--- src/rtl/fetch_unit_if.sv ---
// Instruction-memory read port: fetch stage drives req/addr, memory answers with a valid strobe.
interface fetch_unit_if #(
  parameter int unsigned ADDR_W  = 8,
  parameter int unsigned INSTR_W = 16
) ();
  logic               imem_req;
  logic [ADDR_W-1:0]  imem_addr;
  logic               imem_valid;
  logic [INSTR_W-1:0] imem_rdata;

  modport master (output imem_req, output imem_addr, input imem_valid, input imem_rdata);
  modport slave  (input imem_req, input imem_addr, output imem_valid, output imem_rdata);
endinterface

--- src/rtl/fetch_unit.sv ---
// Instruction fetch stage: owns the PC, reads instruction memory, fills the IF/ID register
// through a one-entry skid buffer and injects NOP bubbles on redirect.
module fetch_unit #(
  parameter int unsigned       ADDR_W   = 8,
  parameter int unsigned       INSTR_W  = 16,
  parameter logic [ADDR_W-1:0] RESET_PC = '0
) (
  input  logic               clk,
  input  logic               rst_n,
  fetch_unit_if.master       imem,
  input  logic               stall,
  input  logic               redirect,
  input  logic [ADDR_W-1:0]  redirect_pc,
  output logic               if_valid,
  output logic [INSTR_W-1:0] if_instr,
  output logic [ADDR_W-1:0]  if_pc
);

  localparam logic [INSTR_W-1:0] NOP = {4'b1111, {(INSTR_W-4){1'b0}}};

  typedef enum logic [1:0] {
    S_IDLE,
    S_FETCH,
    S_DISCARD,
    S_FULL
  } state_t;

  state_t             state;
  logic [INSTR_W-1:0] skid_instr;
  logic [ADDR_W-1:0]  skid_pc;
  logic [ADDR_W-1:0]  pending_pc;

  always_ff @(posedge clk or negedge rst_n) begin
    if (!rst_n) begin
      state          <= S_IDLE;
      imem.imem_req  <= 1'b0;
      imem.imem_addr <= RESET_PC;
      if_valid       <= 1'b0;
      if_instr       <= NOP;
      if_pc          <= '0;
      skid_instr     <= NOP;
      skid_pc        <= '0;
      pending_pc     <= '0;
    end else if (redirect) begin
      // Flush wins over stall and over any response arriving this cycle.
      if_valid <= 1'b0;
      if_instr <= NOP;
      if_pc    <= '0;
      if (imem.imem_req && !imem.imem_valid) begin
        pending_pc <= redirect_pc;
        state      <= S_DISCARD;
      end else begin
        imem.imem_addr <= redirect_pc;
        imem.imem_req  <= 1'b1;
        state          <= S_FETCH;
      end
    end else begin
      case (state)
        S_IDLE: begin
          imem.imem_req  <= 1'b1;
          imem.imem_addr <= RESET_PC;
          state          <= S_FETCH;
        end
        S_FETCH: begin
          if (imem.imem_valid) begin
            imem.imem_addr <= imem.imem_addr + ADDR_W'(1);
            if (!stall) begin
              if_valid <= 1'b1;
              if_instr <= imem.imem_rdata;
              if_pc    <= imem.imem_addr;
            end else begin
              // Decode is blocked: park the response and stop requesting.
              skid_instr    <= imem.imem_rdata;
              skid_pc       <= imem.imem_addr;
              imem.imem_req <= 1'b0;
              state         <= S_FULL;
            end
          end else if (!stall) begin
            if_valid <= 1'b0;
            if_instr <= NOP;
            if_pc    <= '0;
          end
        end
        S_DISCARD: begin
          if (imem.imem_valid) begin
            imem.imem_addr <= pending_pc;
            state          <= S_FETCH;
          end
        end
        S_FULL: begin
          if (!stall) begin
            if_valid      <= 1'b1;
            if_instr      <= skid_instr;
            if_pc         <= skid_pc;
            imem.imem_req <= 1'b1;
            state         <= S_FETCH;
          end
        end
        default: state <= S_IDLE;
      endcase
    end
  end

endmodule

--- src/flat_wrapper.sv ---
// flat-port wrapper written by rule: the top's interface ports become plain ports
module fetch_unit_flat 
#(
  parameter int unsigned       ADDR_W   = 8,
  parameter int unsigned       INSTR_W  = 16,
  parameter logic [ADDR_W-1:0] RESET_PC = '0
)
  (clk, rst_n, stall, redirect, redirect_pc, if_valid, if_instr, if_pc, imem_imem_req, imem_imem_addr, imem_imem_valid, imem_imem_rdata);
  fetch_unit_if #(.ADDR_W(ADDR_W), .INSTR_W(INSTR_W)) imem_i ();
  input  logic clk;
  input  logic rst_n;
  input  logic stall;
  input  logic redirect;
  input  logic [ADDR_W-1:0] redirect_pc;
  output logic if_valid;
  output logic [INSTR_W-1:0] if_instr;
  output logic [ADDR_W-1:0] if_pc;
  output wire logic [$bits(imem_i.imem_req)-1:0] imem_imem_req;
  output wire logic [$bits(imem_i.imem_addr)-1:0] imem_imem_addr;
  input wire logic [$bits(imem_i.imem_valid)-1:0] imem_imem_valid;
  input wire logic [$bits(imem_i.imem_rdata)-1:0] imem_imem_rdata;
  assign imem_imem_req = imem_i.imem_req;
  assign imem_imem_addr = imem_i.imem_addr;
  assign imem_i.imem_valid = imem_imem_valid;
  assign imem_i.imem_rdata = imem_imem_rdata;
  fetch_unit #(.ADDR_W(ADDR_W), .INSTR_W(INSTR_W), .RESET_PC(RESET_PC)) u_core (.clk(clk), .rst_n(rst_n), .imem(imem_i), .stall(stall), .redirect(redirect), .redirect_pc(redirect_pc), .if_valid(if_valid), .if_instr(if_instr), .if_pc(if_pc));
endmodule
--- config.mk ---
export PLATFORM = ihp-sg13g2
export DESIGN_NAME = fetch_unit_flat
export DESIGN_NICKNAME = d
export VERILOG_FILES = /design/src/rtl/fetch_unit_if.sv /design/src/rtl/fetch_unit.sv /design/src/flat_wrapper.sv
export SDC_FILE = /design/constraint.sdc
export NUM_CORES = 1
export LEC_CHECK = 0
export BUFFER_PORTS_ARGS = -buffer_cell sg13g2_buf_2
export CORE_MARGIN = 20
export CORE_UTILIZATION = 52
export DETAILED_ROUTE_END_ITERATION = 12
export GPL_TIMING_DRIVEN = 0
export PLACE_DENSITY = 0.77
export SLEW_MARGIN = 10
export SYNTH_ARGS = -nofsm -noshare
export SYNTH_HDL_FRONTEND = slang
export SYNTH_SLANG_ARGS = --single-unit
export TNS_END_PERCENT = 30
--- constraint.sdc ---
create_clock -name clk -period 1.5 [get_ports clk]
set_input_delay 0.375 -clock clk [delete_from_list [all_inputs] [get_ports clk]]
set_output_delay 0.375 -clock clk [all_outputs]
set_load 0.05 [all_outputs]
# ---- Yosys cells after proc, flatten, opt, wreduce, memory -nomap -nowiden
# Cells that the tools add are included.
dict set report word_totals {
  regBits 68
  input_bits 29
  wordCells 69
}
dict set report classes {
  addsub 1
  eq_ne 10
  muxes 35
  bitwise_logic 1
  n_reduce_logical 13
}
# cell n
set op_table {}
lappend op_table {{2-to-1 mux 16 bit} 5}
lappend op_table {{2-to-1 mux 8 bit} 9}
lappend op_table {{one-hot mux 16 bit (2 select lines)} 1}
lappend op_table {{one-hot mux 8 bit (3 select lines)} 1}
lappend op_table {{one-hot mux 8 bit (2 select lines)} 1}
lappend op_table {{!= test 3 bit (second input constant)} 5}
lappend op_table {{2-to-1 mux 2 bit} 6}
lappend op_table {{AND reduction 4 bit} 3}
lappend op_table {{2-to-1 mux 1 bit} 9}
lappend op_table {{adder 8 x 1 -> 8 bit (second input constant)} 1}
lappend op_table {{one-hot mux 2 bit (4 select lines)} 1}
lappend op_table {{nonzero test 4 bit} 2}
lappend op_table {{AND reduction 5 bit} 1}
lappend op_table {{equality test 2 bit (second input constant)} 2}
lappend op_table {{!= test 4 bit (second input constant)} 1}
lappend op_table {{AND reduction 2 bit} 2}
lappend op_table {{one-hot mux 1 bit (3 select lines)} 1}
lappend op_table {{AND reduction 3 bit} 1}
lappend op_table {{nonzero test 3 bit} 1}
lappend op_table {{equality test 2 x 1 -> 1 bit (second input constant)} 1}
lappend op_table {{logical NOT 2 bit} 1}
lappend op_table {{!= test 2 bit (second input constant)} 1}
lappend op_table {{one-hot mux 1 bit (2 select lines)} 1}
lappend op_table {{logical AND 1 bit} 1}
lappend op_table {{other kinds (2)} 2}

# ---- Depth between registers and ports, before layout
# Gate-level depths: netlist (run 1).
dict set report logic_depth {
  word_depth 4
  depth_mapped 8
  mapped_depth_nobuf 5
}

# ---- Worst setup path before layout (run 1)
# Ideal clock, no wire load.
dict set report synth_path {
  path_kind {input to register}
  startpoint {in redirect}
  endpoint {reg u_core.skid_instr[10]}
  arrival_ns 1.041
  path_slack_ns 0.337
  stages 7
  n_path_buf 3
  path_cell_list {nand2b_1 or2_1 buf_4 nor2_2 buf_8 buf_8 mux2_1}
}
dict set report synth_between {
  elab_chain_len 2
}
# item line_no
set synth_lines {}
lappend synth_lines {{start, declared} flat_wrapper.sv:13} ;# input logic redirect;
lappend synth_lines {{inverter 1 bit (no line)} --}
lappend synth_lines {{AND reduction 4 bit (no line)} --}
lappend synth_lines {{end signal, assigned} fetch_unit.sv:73} ;# skid_instr <= imem.imem_rdata;
lappend synth_lines {{end, declared} fetch_unit.sv:29} ;# logic [INSTR_W-1:0] skid_instr;
# No other way between the ends.
# A chain may end at the register's enable or synchronous reset.

# ---- Worst setup path in the final report (run 1)
dict set report layout_path {
  startpoint {reg u_core.state[0]}
  endpoint {reg u_core.skid_instr[1]}
}
dict set report layout_between {
  elab_chain_len 2
}
# item line_no
set layout_lines {}
lappend layout_lines {{start, declared} fetch_unit.sv:28} ;# state_t state;
lappend layout_lines {{start signal, assigned} fetch_unit.sv:35} ;# state <= S_IDLE;
lappend layout_lines {{start signal, assigned} fetch_unit.sv:51} ;# state <= S_DISCARD;
lappend layout_lines {{start signal, assigned} fetch_unit.sv:55} ;# state <= S_FETCH;
lappend layout_lines {{equality test 2 x 1 -> 1 bit} fetch_unit.sv:58} ;# case (state)
lappend layout_lines {{AND reduction 4 bit (no line)} --}
# No other way between the ends.

==> qor.txt, run 1 <==
Fin crit period -> 1.41 ns
Global placer's final weighted congestion -> 0.491
Worst hold start -> imem_imem_rdata[15]
Setup Skew -> 0.00407 ns
Metal2 WL -> 6270 um
Num CTS Buffers -> 17
Die width -> 146 um
Worst R2R Path Depth -> 9
Largest net degree at the start of global routing -> 17
Net Sw Power -> 1.04 mW
Area occupied by multi-input gates -> 0.00206 mm2
Critical R2R Launch -> u_core.state[0]
Yosys reg bits -> 68
Yosys warning count -> 1
Hold worst-path end -> u_core.skid_instr[15]
CP endpoint kind -> register
Crit share post-route -> 94.1%
Hold path depth -> 2
Post-Route WL -> 11300 um
Synth Net Count -> 316
Worst-margin pin slew -> 0.416 ns
Layout net count -> 425
DR WL/cell -> 27.8 um
CP Launch Type -> register
Metal3 wire length -> 4680 um
DR vias/cell -> 6.18
Gr ovfl total -> 0
Leakage -> 283 nW
Post-Syn Area -> 0.00582 mm2
Commonest non-fill, non-tap cells in the layout -> dfrbpq_1, buf_2, mux2_1
Layout cell share with drive strength beyond 1 -> 23.9%
CTS Buffer Depth -> 2
Starting Density -> 54.0%
Critical Path AT -> 1.62 ns
Commonest non-fill, non-tap cell in the layout -> dfrbpq_1
Number of library cell types mapped by synthesis -> 27
Post-placement cell count -> 377
N_taps -> 0
Register Area -> 0.00333 mm2
Cts hold-fix bufs -> 0
WP data required -> 1.71 ns
Comb power frac -> 14.5%
Post-layout util -> 65.5%
Final cell count without fillers -> 406
Clock transition at path regs -> 0.03 ns
Crit-path max FO -> 8
# rows -> 27
Crit-path most repeated cell -> buf_4
Sw frac -> 20.6%
Setup WS post-layout -> 0.0881 ns
Status -> finished, violations left
Worst slew margin -> 83.4%
Fmax achieved -> 708 MHz
RSZ-0062 raised after global routing -> false
Filler cells -> 510
Htree depth -> 4
Max-fanout violation count -> 1
Failing checks -> max-fanout violations
P&R area growth vs syn -> 21.2%
Vias in the first global route -> 2587
CP max-delay cell -> dfrbpq_2
Worst-skew pair later-pin latency -> 0.33 ns
Post-route ant nets -> 0
Metal4 wire len -> 324 um
Seq pwr share -> 59.1%
GRT Total Usage -> 7.35%
Die Ht -> 146 um
Final setup violation count -> 0
Worst slack at placement -> -0.460 ns
CP max stage delay -> 0.23 ns
Critical path class -> register to register
Worst path cell trace -> nand2b_1 > or2_1 > buf_4 > nor2_2 > buf_8 > buf_4 > buf_16 > buf_2 > mux2_1
Peak VDD IR -> 0.0107 V
Power share of the clock group -> 26.5%
Internal power of the cells -> 4.02 mW
Max-slew violations -> 0
Power after layout -> 5.06 mW
Initial DRC count -> 107
IO Port Bufs -> 61
Core ar. -> 0.0108 mm2
TritonRoute pass-1 iters -> 4
# IOs -> 63
DIE AREA -> 0.0213 mm2
R2R setup slack -> 0.09 ns
PostCTS Resize Cnt -> 3
Avg Synthesized Cell Area -> 20.3 um2
Initial antenna violation count -> 0
Post-synthesis sequential area ratio -> 57.2%
First-pass GRT wire length -> 17500 um
Worst hold path class -> input port to register
Clk sink count -> 68
Fin. Hold Viols -> 0
Power Density -> 717 mW/mm2
Antenna cell count -> 0
Root Driver -> buf_4
Postcts setup bufs -> 0
CTS tree -> done
Critical R2R Capture -> u_core.skid_instr[1]
Final HPWL DP -> 8600 um
Post-Syn Instances -> 287
Drc violations -> 0
Max-cap violations -> 0
Vias -> 2511
-- metal layers --
layer | share of wire [%] | GRT usage (%)
Metal4 | 2.9 | 0.0433
Metal5 | 0 | 0
Metal3 | 42 | 10.9
Metal2 | 56 | 19.6
-- synthesized netlist by cell type --
cell type	n	area (um2)
a21o_1	2	25.4
a21oi_1	15	136
a221oi_1	10	145
a22oi_1	21	228
and2_1	1	9.07
and3_1	1	12.7
and4_1	1	14.5
buf_1	5	36.3
buf_16	1	45.4
buf_2	3	27.2
buf_4	3	43.5
buf_8	5	118
dfrbpq_1	68	3330
inv_1	29	158
mux2_1	47	853
nand2_1	12	87.1
nand2b_1	2	18.1
nand3_1	1	9.07
nand3b_1	1	12.7
nor2_1	20	145
nor2_2	1	10.9
nor2b_1	9	81.6
nor2b_2	1	12.7
nor3_1	5	45.4
nor3_2	1	16.3
o21ai_1	19	172
or2_1	3	27.2
-- layout make-up --
type	count	area share [%]
repair buffers	90	11.0
clock buffers	17	5.55
inverters	29	2.24
multi-input cells	173	29.2
flip-flops and latches	68	47.2
plain buffers	17	3.83
clock inverters	12	0.926
-- per-stage QoR --
step	setup TNS, ns	cell area [um2]	hold slack [ns]
6_report	0	7060	0.191
5_1_grt	0	7060	0.171
4_1_cts	0	7050	0.183
3_5_place_dp	-7.18	6590	0.282
3_3_place_gp	0	6380	0.271
2_1_floorplan	0	5820	0.282
-- registers in the layout (all words and copies together) (netlist names) --
name	count
u_core.state	2
u_core.if_valid	1
u_core.if_instr	16
u_core.skid_instr	16
u_core.if_pc	8
u_core.imem.imem_req	1
u_core.skid_pc	8
u_core.imem.imem_addr	8
u_core.pending_pc	8
-- power by group through the flow --
stage / Combinational [mW] / Sequential, mW / Clock [mW]
2_1_floorplan: 0.388 / 3.10 / 0
3_3_place_gp: 0.692 / 3.00 / 0
3_5_place_dp: 0.737 / 3.01 / 0
4_1_cts: 0.738 / 2.99 / 1.36
5_1_grt: 0.790 / 3.01 / 1.44
6_report: 0.732 / 2.99 / 1.34
-- cells by family after synthesis --
group                  count (synthesis)  share of synthesized area, %
AO/OA/AOI/OAI                         67                          12.1
buffers and inverters                 46                          7.36
flip-flops                            68                          57.2
multiplexers                          47                          14.6
AND/OR/NAND/NOR                       59                          8.63
-- worst max-delay path, delay by kind of cell (launching register included) --
| kind | cells | cell delay [ns] |
|---|---|---|
| muxes | 1 | 0.19 |
| buffers and inverters | 5 | 0.55 |
| and+or+nand+nor | 3 | 0.31 |
| DFF | 1 | 0.23 |
-- worst max-delay path by stage --
stage,startpoint,end,slack (ns),depth (start not counted)
2_1_floorplan,redirect,u_core.skid_instr[10],0.34,7
3_3_place_gp,rst_n,u_core.imem.imem_addr[0],0.05,1
3_5_place_dp,redirect,u_core.skid_instr[5],-0.46,10
4_1_cts,u_core.state[0],u_core.skid_instr[1],0.05,9
5_1_grt,u_core.state[1],u_core.imem.imem_addr[0],0.007,9
6_report,u_core.state[0],u_core.skid_instr[1],0.09,9
Note: power is estimated with default switching activity, not from simulation.
==> inputs of run 2 (changes only) <==
--- a/config.mk
+++ b/config.mk
@@ -10,7 +10,7 @@
 export CORE_UTILIZATION = 52
 export DETAILED_ROUTE_END_ITERATION = 12
 export GPL_TIMING_DRIVEN = 0
-export PLACE_DENSITY = 0.77
+export PLACE_DENSITY_LB_ADDON = 0.08
 export SLEW_MARGIN = 10
 export SYNTH_ARGS = -nofsm -noshare
 export SYNTH_HDL_FRONTEND = slang
==> qor.txt, run 2 (synthesis gave the netlist of run 1 again) <==
IO Port Bufs -> 61 (unchanged)
Crit-path max FO -> 8 (unchanged)
CP Launch Type -> register
Area occupied by multi-input gates -> 0.00206 mm2 (unchanged)
Largest registers -> u_core.if_instr x16, u_core.skid_instr x16
TritonRoute pass-1 iters -> 4 (unchanged)
RSZ-0062 raised after global routing -> false
Status -> finished, violations left
Initial DRC count -> 118 (+10%)
CP max-delay cell -> dfrbpq_2
Worst-skew pair later-pin latency -> 0.33 ns (about the same)
Critical R2R Launch -> u_core.state[0]
Worst path cell trace -> nand2b_1 > or2_1 > buf_4 > nor2_2 > buf_8 > buf_4 > buf_16 > buf_2 > mux2_1
Max-slew violations -> 0 (unchanged)
CTS Buffer Depth -> 2 (unchanged)
Fmax achieved -> 717 MHz (+1.2%)
Final HPWL DP -> 8740 um (+1.6%)
Num CTS Buffers -> 17 (unchanged)
Root Driver -> buf_4
# IOs -> 63 (unchanged)
N_taps -> 0 (unchanged)
Critical path class -> register to register
Commonest non-fill, non-tap cells in the layout -> buf_2, dfrbpq_1, mux2_1
Post-layout util -> 65.4% (about the same)
Peak VDD IR -> 0.00558 V (-48%)
Failing checks -> max-fanout violations
Htree depth -> 4 (unchanged)
Die width -> 146 um (unchanged)
Core ar. -> 0.0108 mm2 (unchanged)
Max-cap violations -> 0 (unchanged)
Final cell count without fillers -> 405 (-0.25%)
Leakage -> 283 nW (+0.27%)
Post-Place Cell Area -> 0.00658 mm2 (-0.11%)
Worst hold start -> imem_imem_rdata[15]
Post-Route WL -> 11400 um (+1.2%)
Cts hold-fix bufs -> 0 (unchanged)
Filler cells -> 520 (+2.0%)
DIE AREA -> 0.0213 mm2 (unchanged)
Layout net count -> 424 (-0.24%)
Power after layout -> 5.06 mW (-0.11%)
Crit share post-route -> 93.0% (-1.1 points)
Worst hold path class -> input port to register
P&R area growth vs syn -> 21.1% (about the same)
Worst setup startpoint -> u_core.state[0]
Largest net degree at the start of global routing -> 17 (unchanged)
Vias -> 2508 (-0.12%)
Max-fanout violation count -> 1 (unchanged)
Worst-margin pin slew -> 0.446 ns (+0.0300 ns)
Post-route ant nets -> 0 (unchanged)
CP endpoint kind -> register
Clk sink count -> 68 (unchanged)
WP data required -> 1.71 ns (about the same)
Antenna cell count -> 0 (unchanged)
DR vias/cell -> 6.19 (+0.13%)
Final setup violation count -> 0 (unchanged)
CP max stage delay -> 0.23 ns (about the same)
Drc violations -> 0 (unchanged)
Critical Path AT -> 1.61 ns (about the same)
Worst slew margin -> 82.2% (-1.2 points)
Fin. Hold Viols -> 0 (unchanged)
First-pass GRT wire length -> 18000 um (+3.4%)
Setup Skew -> 0.00297 ns (-0.00110 ns)
Power Density -> 717 mW/mm2 (about the same)
Post-Layout Inst Area -> 0.00705 mm2 (about the same)
# rows -> 27 (unchanged)
Clock transition at path regs -> 0.03 ns (about the same)
Gr ovfl total -> 0 (unchanged)
Post-placement cell count -> 376 (-0.27%)
Initial antenna violation count -> 0 (unchanged)
Fin crit period -> 1.40 ns (-0.0167 ns)
Register Area -> 0.00333 mm2 (unchanged)
DR WL/cell -> 28.2 um (+1.4%)
Vias in the first global route -> 2700 (+4.4%)
Crit-path most repeated cell -> buf_4
Layout cell share with drive strength beyond 1 -> 24.2% (+0.31 points)
Die Ht -> 146 um (unchanged)
Starting Density -> 54.0% (unchanged)
Global placer's final weighted congestion -> 0.504 (+2.6%)
Postcts setup bufs -> 0 (unchanged)
GRT Total Usage -> 7.68% (+0.32 points)
CTS tree -> done
-- run 2: critical path: cells and delay by family (launching register included) --
| family | cells | cell delay (ns) |
|---|---|---|
| buffers and inverters | 5 | 0.56 |
| and+or+nand+nor | 3 | 0.30 |
| DFF | 1 | 0.23 |
| muxes | 1 | 0.19 |
-- run 2: layout make-up --
cell class / count / area share, %
sequential: 68 / 47.3
buffer: 17 / 3.83
clock buffer: 17 / 5.56
inverter: 29 / 2.24
clock inverter: 12 / 0.926
timing repair buffer: 89 / 10.9
multi-input combinational: 173 / 29.3
-- run 2: metrics by stage --
| step | TNS [ns] | setup slack [ns] | hold WS [ns] |
|---|---|---|---|
| finish | 0 | 0.105 | 0.190 |
| global route | 0 | 0.0383 | 0.170 |
| CTS | 0 | 0.0140 | 0.177 |
| detailed placement | -7.92 | -0.480 | 0.281 |
| global placement | 0 | 0.0252 | 0.271 |
| floorplan | 0 | 0.337 | 0.282 |
-- run 2: path summary, 6_finish.rpt --
check,slack [ns],cells after the start,end
worst max-delay path,0.10,9,u_core.skid_instr[1]
worst min register to register,0.29,2,u_core.if_pc[7]
worst max register to register,0.10,9,u_core.skid_instr[1]
min in group asynchronous,0.43,2,u_core.skid_pc[4]
max in group asynchronous,0.52,4,u_core.imem.imem_addr[5]
worst min-delay path,0.19,2,u_core.skid_instr[15]
-- run 2: what timing repair did --
item	CTS	global route
endpoints found under the hold margin	0	0
gates resized for setup	3	3
endpoints found under the setup margin	13	14
cloned	0	0
-- run 2: where the power goes --
part	switching, mW	internal, mW
clock network	0.511	0.826
logic	0.399	0.334
registers	0.130	2.86
-- run 2: per-layer routing --
metal | up-vias | track usage (%) | part of all wire, % | routed length, um
Metal1 | 1283 | - | - | -
Metal2 | 1177 | 20.0 | 55 | 6240
Metal3 | 48 | 11.7 | 43 | 4910
Metal4 | 0 | 0 | 2.2 | 250
Metal5 | - | 0 | 0 | 0
==> inputs of run 3 (changes only) <==
--- a/config.mk
+++ b/config.mk
@@ -6,8 +6,10 @@
 export NUM_CORES = 1
 export LEC_CHECK = 0
 export BUFFER_PORTS_ARGS = -buffer_cell sg13g2_buf_2
+export CELL_PAD_IN_SITES_DETAIL_PLACEMENT = 2
+export CELL_PAD_IN_SITES_GLOBAL_PLACEMENT = 2
 export CORE_MARGIN = 20
-export CORE_UTILIZATION = 52
+export CORE_UTILIZATION = 39
 export DETAILED_ROUTE_END_ITERATION = 12
 export GPL_TIMING_DRIVEN = 0
 export PLACE_DENSITY_LB_ADDON = 0.08
==> constraint.sdc (replaced) <==
create_clock -name clk -period 1.33 [get_ports clk]
set_input_delay 0.3325 -clock clk [delete_from_list [all_inputs] [get_ports clk]]
set_output_delay 0.3325 -clock clk [all_outputs]
set_load 0.05 [all_outputs]
==> qor.txt, run 3 (synthesis gave the netlist of run 1 again) <==
N_taps -> 0 (unchanged)
Drc violations -> 0 (unchanged)
Metal2 WL -> 7490 um (+20%)
Global placer's final weighted congestion -> 0.492 (-2.4%)
Post-Route WL -> 13400 um (+18%)
Critical R2R Capture -> u_core.skid_instr[11]
Layout cell share with drive strength beyond 1 -> 25.9% (+1.7 points)
WP data required -> 1.55 ns (-0.16 ns)
Bufs and invs on worst path -> 5 (unchanged)
Fin. Hold Viols -> 0 (unchanged)
Num CTS Buffers -> 17 (unchanged)
CP delay by family, top -> buffers and inverters
Worst R2R Path Depth -> 9 (unchanged)
Worst slack at placement -> -0.618 ns (-0.137 ns)
Vias in the first global route -> 2818 (+4.4%)
Worst slew margin -> 80.3% (-1.9 points)
Setup Skew -> 0.00363 ns (+0.000652 ns)
Critical Path AT -> 1.50 ns (-0.11 ns)
Htree depth -> 4 (unchanged)
Clk sink count -> 68 (unchanged)
Net Sw Power -> 1.24 mW (+19%)
Final setup violation count -> 0 (unchanged)
Post-layout util -> 49.6% (-16 points)
Status -> finished, violations left
Worst path cell trace -> nand2b_1 > or2_1 > buf_4 > nor2_2 > buf_8 > buf_8 > buf_8 > buf_2 > mux2_1
# IOs -> 63 (unchanged)
TritonRoute pass-1 iters -> 3 (-1)
Crit-path most repeated cell -> buf_8
Internal power of the cells -> 4.54 mW (+13%)
Setup WS post-layout -> 0.0485 ns (-0.0563 ns)
DR WL/cell -> 33.1 um (+17%)
Layout net count -> 425 (+0.24%)
Cts hold-fix bufs -> 0 (unchanged)
CP endpoint kind -> register
Root Driver -> buf_4
Gr ovfl total -> 0 (unchanged)
Post-route ant nets -> 0 (unchanged)
CP Launch Type -> register
Critical path class -> register to register
# rows -> 31 (+15%)
Critical R2R Launch -> u_core.state[0]
Worst setup startpoint -> u_core.state[0]
Die width -> 162 um (+11%)
CTS tree -> done
DR vias/cell -> 6.15 (-0.72%)
Seq pwr share -> 58.3% (-0.8 points)
Leakage -> 488 nW (+72%)
R2R setup slack -> 0.05 ns (-0.06 ns)
Core ar. -> 0.0143 mm2 (+33%)
Sw frac -> 21.5% (+0.92 points)
Vias -> 2496 (-0.48%)
Commonest non-fill, non-tap cell in the layout -> buf_2
Worst hold path class -> input port to register
Starting Density -> 40.8% (-13 points)
Largest registers -> u_core.if_instr x16, u_core.skid_instr x16
Antenna cell count -> 0 (unchanged)
Metal3 wire length -> 5870 um (+20%)
Power share of the clock group -> 27.0% (+0.6 points)
Initial DRC count -> 88 (-25%)
Crit share post-route -> 96.4% (+3.3 points)
GRT Total Usage -> 7.12% (-0.55 points)
Max-fanout violation count -> 1 (unchanged)
P&R area growth vs syn -> 21.8%
CP Depth -> 9 (unchanged)
Largest net degree at the start of global routing -> 17 (unchanged)
Clock transition at path regs -> 0.04 ns (about the same)
Die Ht -> 162 um (+11%)
Power Density -> 815 mW/mm2 (+14%)
Worst-margin pin slew -> 0.494 ns (+0.0485 ns)
Hold path depth -> 2 (unchanged)
Fin crit period -> 1.28 ns (-0.114 ns)
CP max stage delay -> 0.23 ns (about the same)
Max-cap violations -> 0 (unchanged)
Metal4 wire len -> 65 um (-74%)
Worst-skew pair later-pin latency -> 0.33 ns (about the same)
Failing checks -> max-fanout violations
DIE AREA -> 0.0263 mm2 (+24%)
Max-slew violations -> 0 (unchanged)
Commonest non-fill, non-tap cells in the layout -> buf_2, dfrbpq_1, mux2_1
IO Port Bufs -> 61 (unchanged)
Fmax achieved -> 780 MHz (+8.9%)
Critical Path End -> u_core.skid_instr[11]
Comb power frac -> 14.7% (+0.2 points)
CTS Buffer Depth -> 2 (unchanged)
CP max-delay cell -> dfrbpq_2
Initial antenna violation count -> 0 (unchanged)
First-pass GRT wire length -> 20300 um (+13%)
Peak VDD IR -> 0.0161 V (+190%)
Crit-path max FO -> 8 (unchanged)
Final HPWL DP -> 10200 um (+17%)
## run 3: layout make-up
cell class	instances	area (um2)
fill	874	7200
multi-input combinational	173	2060
clock inverter	12	65.3
timing repair buffer	90	807
clock buffer	17	392
buffer	17	270
inverter	29	158
sequential	68	3330
## run 3: power groups by stage
stage / Sequential [mW] / Combinational (mW) / Clock, mW
final: 3.37 / 0.850 / 1.56
after global routing: 3.40 / 0.923 / 1.68
after CTS: 3.37 / 0.859 / 1.59
after detailed placement: 3.40 / 0.848 / 0
after global placement: 3.39 / 0.797 / 0
after floorplan: 3.50 / 0.437 / 0
## run 3: worst register-to-register path, stage delays in order, from the launching register on
cell and delay [ns]:
dfrbpq_2 0.23, nand2b_1 0.09, or2_1 0.11, buf_4 0.10, nor2_2 0.07, buf_8 0.09
buf_8 0.10, buf_8 0.08, buf_2 0.12, mux2_1 0.18
## run 3: per-stage QoR
stage / instances / hold WS (ns) / cell area, um2 / power [mW] / TNS, ns
6_report: 406 / 0.144 / 7090 / 5.78 / 0
3_3_place_gp: 348 / 0.274 / 6380 / 4.19 / -8.22
3_5_place_dp: 376 / 0.276 / 6580 / 4.25 / -14.47
2_1_floorplan: 287 / 0.282 / 5820 / 3.93 / 0
5_1_grt: 406 / 0.121 / 7090 / 6.00 / -0.0887
4_1_cts: 405 / 0.132 / 7070 / 5.83 / 0
## run 3: worst min-delay path by stage
stage / to / startpoint / slack [ns]
global placement: u_core.if_pc[7] / u_core.if_pc[7] / 0.27
CTS: u_core.skid_instr[14] / imem_imem_rdata[14] / 0.13
finish: u_core.skid_instr[14] / imem_imem_rdata[14] / 0.14
detailed placement: u_core.if_pc[7] / u_core.if_pc[7] / 0.28
global route: u_core.skid_instr[13] / imem_imem_rdata[13] / 0.12
floorplan: u_core.skid_instr[12] / u_core.skid_instr[12] / 0.28
## run 3: layer usage
layer,vias up,GRT usage (%),share of wire [%]
Metal4,0,0,0.48
Metal5,-,0,0
Metal3,9,11.1,44
Metal2,1192,18.2,56
Metal1,1295,-,-
## run 3: what timing repair did
action,4_1_cts,5_1_grt
endpoints found under the setup margin,32,25
setup buffers,0,1
resized for setup,10,6
pin swaps,0,0
